<file path="config.mk">
export PLATFORM = ihp-sg13g2
export DESIGN_NAME = seq_mult_shift_add
export DESIGN_NICKNAME = d
export VERILOG_FILES = /design/src/rtl/seq_mult_shift_add.sv
export SDC_FILE = /design/constraint.sdc
export NUM_CORES = 1
export LEC_CHECK = 0
export ABC_AREA = 1
export BUFFER_PORTS_ARGS = -buffer_cell sg13g2_buf_2
export CORE_MARGIN = 17
export CORE_UTILIZATION = 30
export DETAILED_ROUTE_END_ITERATION = 8
export HOLD_SLACK_MARGIN = 0.1
export SLEW_MARGIN = 20
export SYNTH_ARGS = -nofsm -noshare
export SYNTH_HDL_FRONTEND = slang
export SYNTH_SLANG_ARGS = --single-unit
</file>
<file path="constraint.sdc">
create_clock -name clk -period 3.35 [get_ports clk]
set_input_delay 0.5025 -clock clk [delete_from_list [all_inputs] [get_ports clk]]
set_output_delay 0.5025 -clock clk [all_outputs]
set_load 0.02 [all_outputs]
</file>
<file path="src/rtl/seq_mult_shift_add.sv">
// seq_mult_shift_add
// Iterative unsigned shift-and-add multiplier. One multiplier bit is retired per
// clock. A WIDTH-bit add with carry-out feeds a right shift of the {hi, lo}
// accumulator, so the full 2*WIDTH-bit product is formed without overflow.
// A product takes exactly WIDTH CALC cycles, whatever the operand values.
//
// Ports
//   clk        in   1        rising-edge clock
//   rst_n      in   1        asynchronous active-low reset
//   in_valid   in   1        a/b operand pair valid
//   in_ready   out  1        operands accepted (IDLE only)
//   a          in   WIDTH    multiplicand, unsigned
//   b          in   WIDTH    multiplier, unsigned
//   out_valid  out  1        product valid (DONE only)
//   out_ready  in   1        downstream takes the product
//   product    out  2*WIDTH  a*b, registered
//   busy       out  1        high in CALC and DONE
module seq_mult_shift_add #(
    parameter int unsigned WIDTH = 32
) (
    input  logic               clk,
    input  logic               rst_n,
    input  logic               in_valid,
    output logic               in_ready,
    input  logic [WIDTH-1:0]   a,
    input  logic [WIDTH-1:0]   b,
    output logic               out_valid,
    input  logic               out_ready,
    output logic [2*WIDTH-1:0] product,
    output logic               busy
);

    localparam int unsigned     CntW    = $clog2(WIDTH);
    localparam logic [CntW-1:0] CntLast = CntW'(WIDTH - 1);

    typedef enum logic [1:0] {StIdle, StCalc, StDone} state_e;

    state_e             state_q, state_d;
    logic [WIDTH-1:0]   m_q, m_d;
    logic [WIDTH-1:0]   hi_q, hi_d;
    logic [WIDTH-1:0]   lo_q, lo_d;
    logic [CntW-1:0]    cnt_q, cnt_d;
    logic [2*WIDTH-1:0] product_q, product_d;

    logic [WIDTH-1:0]   addend;
    logic [WIDTH:0]     sum;  // {carry-out, sum}
    logic               accept;
    logic               step;
    logic               last_step;

    assign accept    = (state_q == StIdle) && in_valid;
    assign step      = (state_q == StCalc);
    assign last_step = step && (cnt_q == CntLast);

    assign addend = lo_q[0] ? m_q : '0;
    assign sum    = {1'b0, hi_q} + {1'b0, addend};

    // State register
    always_ff @(posedge clk or negedge rst_n) begin
        if (!rst_n) begin
            state_q <= StIdle;
        end else begin
            state_q <= state_d;
        end
    end

    // Next-state logic
    always_comb begin
        state_d = state_q;
        unique case (state_q)
            StIdle:  if (in_valid)  state_d = StCalc;
            StCalc:  if (last_step) state_d = StDone;
            StDone:  if (out_ready) state_d = StIdle;
            default: state_d = StIdle;
        endcase
    end

    // Outputs, decoded from registered state only
    always_comb begin
        in_ready  = (state_q == StIdle);
        out_valid = (state_q == StDone);
        busy      = (state_q != StIdle);
        product   = product_q;
    end

    // Datapath next state
    always_comb begin
        m_d       = m_q;
        hi_d      = hi_q;
        lo_d      = lo_q;
        cnt_d     = cnt_q;
        product_d = product_q;
        if (accept) begin
            m_d   = a;
            hi_d  = '0;
            lo_d  = b;
            cnt_d = '0;
        end else if (step) begin
            // Shift right by one with the carry-out entering the MSB.
            hi_d      = sum[WIDTH:1];
            lo_d      = {sum[0], lo_q[WIDTH-1:1]};
            cnt_d     = cnt_q + 1'b1;
            product_d = {sum, lo_q[WIDTH-1:1]};
        end
    end

    always_ff @(posedge clk or negedge rst_n) begin
        if (!rst_n) begin
            m_q       <= '0;
            hi_q      <= '0;
            lo_q      <= '0;
            cnt_q     <= '0;
            product_q <= '0;
        end else begin
            m_q       <= m_d;
            hi_q      <= hi_d;
            lo_q      <= lo_d;
            cnt_q     <= cnt_d;
            product_q <= product_d;
        end
    end

endmodule

</file>
==> results.md <==
- The number of I/O port buffers is 134.
- The Yosys warning count is 1.
- The mean area per synthesized cell is 15.7 um2.
- The worst-case IR drop observed on VDD is 6.15 mV.
- Measured on the finished design, the core utilization comes to 37.2%.
- At the later pin of the worst-skew pair, clock insertion delay measures 0.37 ns.
- The count of TritonRoute iterations in the first routing pass is 6.
- After synthesis the netlist holds a flip-flop and latch count of 167.
- The cell with the biggest individual delay on the critical path is sg13g2_dfrbpq_1.
- Setup repair after global routing left no endpoint under its margin.
- The netlist uses 21 different library cells.
- The total overflow left after global routing is 0.
- In this design, the critical path's most frequently occurring cell is sg13g2_nand2_2.
- The number of hold violations in the final report is 0.
- The number of CTS-inserted buffers is 49.
- The clock period could shrink to 2.81 ns.
- The share of the clock period used by the worst path after layout is 83.8%.
- The max-cap check violation count is 0.
- From bottom edge to top edge, the die measures 255 um.
- The share of layout cells above drive strength 1 is 19.3%.
- After routing the design area is 17,700 um2.
- For this configuration, the core starts out at a cell density of 30.8%.
- The tree is rooted in a sg13g2_buf_8.
- The level count of the clock H-tree is 5.
- The number of setup violations in the final report is 0.
- Once the clock tree was built, the setup fixing pass inserted 0 buffers.
- Summing all flip-flop and latch instances after layout gives 8180 um2.
- The number of I/O pins is 135.
- The core outline area is 47,500 um2.
- The global-route wire length before repair is 45,700 um.
- After clock tree synthesis, the clock-pin slew on the worst setup and hold paths is 0.03 ns.
- The total DRC errors in the routed layout is 0.
- Entering global routing, the biggest net connects 17 pins.
- The filler cell count is 3,062.
- The startpoint type of the worst setup path is a register.
- The floorplan step defined a die boundary enclosing 64,800 um2.
- The combined area of the multi-input logic cells is 5350 um2.
- The flow inserted 0 tap cells.
- In the final timing run, aggregate negative setup slack is 0 ns.
- On the worst path, the slowest cell contributes a delay of 0.26 ns.
- The worst setup path is of the register to register kind.
- Timing would allow up to 356 MHz.
- Leaving out fill and tap cells, the most frequent cell in the layout is sg13g2_dfrbpq_1.
- The final routed wirelength across all metal layers is 29,200 um.
- The net total in the final layout is 1,225.
- The final route contains 6,549 vias.
- The busiest metal layer after global routing is Metal2.
- The register area share after synthesis is 56.0%.
- The post-cts repair resize count is 0.
- The standard cell area after detailed placement is 16,100 um2.
- The global routing Metal3 resource utilization is 9.69%.
- After the first detailed-routing iteration, the DRC count stood at 255.
- The post-synth net total is 996.
- In this run the power density over the cells is 566 nW/um2.
- On the final layout, the worst clock skew is 0.0108 ns.
- For the pin with the worst max-slew slack, the measured transition is 0.341 ns.
- In the synthesized netlist, the number of instances is 928.
- The max-fanout violation count is 1.
- For this design the static power due to leakage is 1960 nW.
- The fraction of Metal2 tracks used by global routing is 14.8%.
- The total count of max-transition violations in the final report is 0.
- The placed wire-length estimate after detailed placement is 22,600 um.
- TritonCTS built the clock tree.
- The site row count is 57.
- The worst pin sits at a relative slew slack of 86.4%.
- The worst setup path is captured at a register.
- The flow ran to the end, but the final reports show violations.
- The number of global-route vias before repair is 7,100.
- From synthesis to final layout, the design area changed by 20.9%.
- In this run the cell area of the synthesized design comes to 14,600 um2.
- The kind of cell adding the most delay to the critical path is simple AND/OR/NAND/NOR gates.
- The die is 255 um wide.
- The mean routed wirelength per cell is 25.2 um.
- The longest clock path from root to sink contains 3 buffers.
- The hold-fix buffer count after cts is 0.
- The min-delay analysis places its worst path in the category register to register.
- The top cell types in the final layout, fill and taps aside, are sg13g2_dfrbpq_1 (167), sg13g2_inv_1 (145), sg13g2_buf_2 (136), sg13g2_o21ai_1 (125), sg13g2_nand2_1 (103).
- Global routing consumed, on the Metal4 layer, 0% of the routing resources.
- At the worst endpoint, the required time is 3.60 ns.
- The worst path buffer plus inverter count is 1.
- The final reports fail on max-fanout violations.
- The overall fraction of global-route tracks in use is 6.00%.
- The data arrival time at the worst-slack endpoint is 3.06 ns.
- The last weighted congestion value of the routability-driven placer is 0.519.
- The detail route stage leaves a number of antenna-violating nets equal to 0.
- The number of clock sinks is 167.
- The number of antenna violations at the first check in global routing is 0.
- The biggest fanout along the worst timing path is 7.
- After detailed routing, the number of vias per cell comes to 5.64.
- The number of antenna diodes in the final layout is 0.
## worst paths after layout
kind / slack, ns / start / cells after the start / to
min in group asynchronous: 0.39 / rst_n / 1 / product[5]
worst max register to register: 0.54 / lo_q[0] / 36 / product[61]
worst max-delay path: 0.54 / lo_q[0] / 36 / product[61]
max in group asynchronous: 2.08 / rst_n / 5 / product[19]
worst min-delay path: 0.29 / hi_q[31] / 2 / hi_q[31]
worst min register to register: 0.29 / hi_q[31] / 2 / hi_q[31]
## cell type report
class | instances | area share, %
clock buffers | 49 | 8.52
clock inverters | 7 | 0.216
inverters | 139 | 4.31
multi-input cells | 582 | 30.3
flip-flops and latches | 167 | 46.3
repair buffers | 218 | 10.4
## per-layer routing
| layer | up-vias | routed length, um |
|---|---|---|
| Metal4 | 0 | 332 |
| Metal2 | 2910 | 16100 |
| Metal5 | - | 0 |
| Metal3 | 75 | 12900 |
| Metal1 | 3564 | - |
## report_power, final
part | internal, mW | total (mW) | switching [mW]
combinational | 1.29 | 3.38 | 2.09
clock | 1.42 | 2.10 | 0.675
sequential | 4.21 | 4.52 | 0.305
## registers in the layout, indices dropped and copies added, names as in the netlist
name     count
cnt_q        5
hi_q        32
lo_q        32
m_q         32
product     64
state_q      2
## tightest hold or removal path, delay by kind of cell, from the launching register on
| kind | cells | cell delay [ns] |
|---|---|---|
| flops | 1 | 0.17 |
| simple gates | 2 | 0.08 |
## cells in the mapped netlist
library cell | count | area [um2]
sg13g2_buf_1 | 37 | 269
sg13g2_nor2_1 | 90 | 653
sg13g2_dfrbpq_1 | 167 | 8180
sg13g2_nand2_1 | 103 | 748
sg13g2_nor3_1 | 28 | 254
sg13g2_buf_8 | 1 | 23.6
sg13g2_buf_2 | 1 | 9.07
sg13g2_nand3b_1 | 5 | 63.5
sg13g2_a21oi_1 | 87 | 789
sg13g2_inv_1 | 138 | 751
sg13g2_buf_4 | 1 | 14.5
sg13g2_mux2_1 | 8 | 145
sg13g2_a21o_1 | 32 | 406
sg13g2_nand3_1 | 12 | 109
sg13g2_xnor2_1 | 26 | 377
sg13g2_nor2_2 | 1 | 10.9
sg13g2_inv_4 | 1 | 10.9
sg13g2_nand2_2 | 37 | 403
sg13g2_o21ai_1 | 125 | 1130
sg13g2_nor2b_1 | 3 | 27.2
sg13g2_nand2b_1 | 25 | 227
## stage by stage
step	hold slack [ns]	std cells	power (mW)	setup WS [ns]
after global placement	0.278	1106	7.88	0.682
after global routing	0.276	1162	10.7	0.197
after detailed placement	0.286	1106	7.96	0.556
after CTS	0.282	1162	10.1	0.513
after floorplan	0.265	928	6.91	1.05
final	0.293	1162	10.0	0.541
## logic make-up after synthesis
group                     count (synthesis)  share of synthesized area [%]
DFF                                     167                           56.0
buffers and inverters                   179                           7.38
muxes                                     8                          0.994
and+or+nand+nor                         304                           17.1
xor gates and xnor gates                 26                           2.58
AOI/OAI and AO/OA                       244                           16.0
Note: power is estimated with default switching activity, not from simulation.
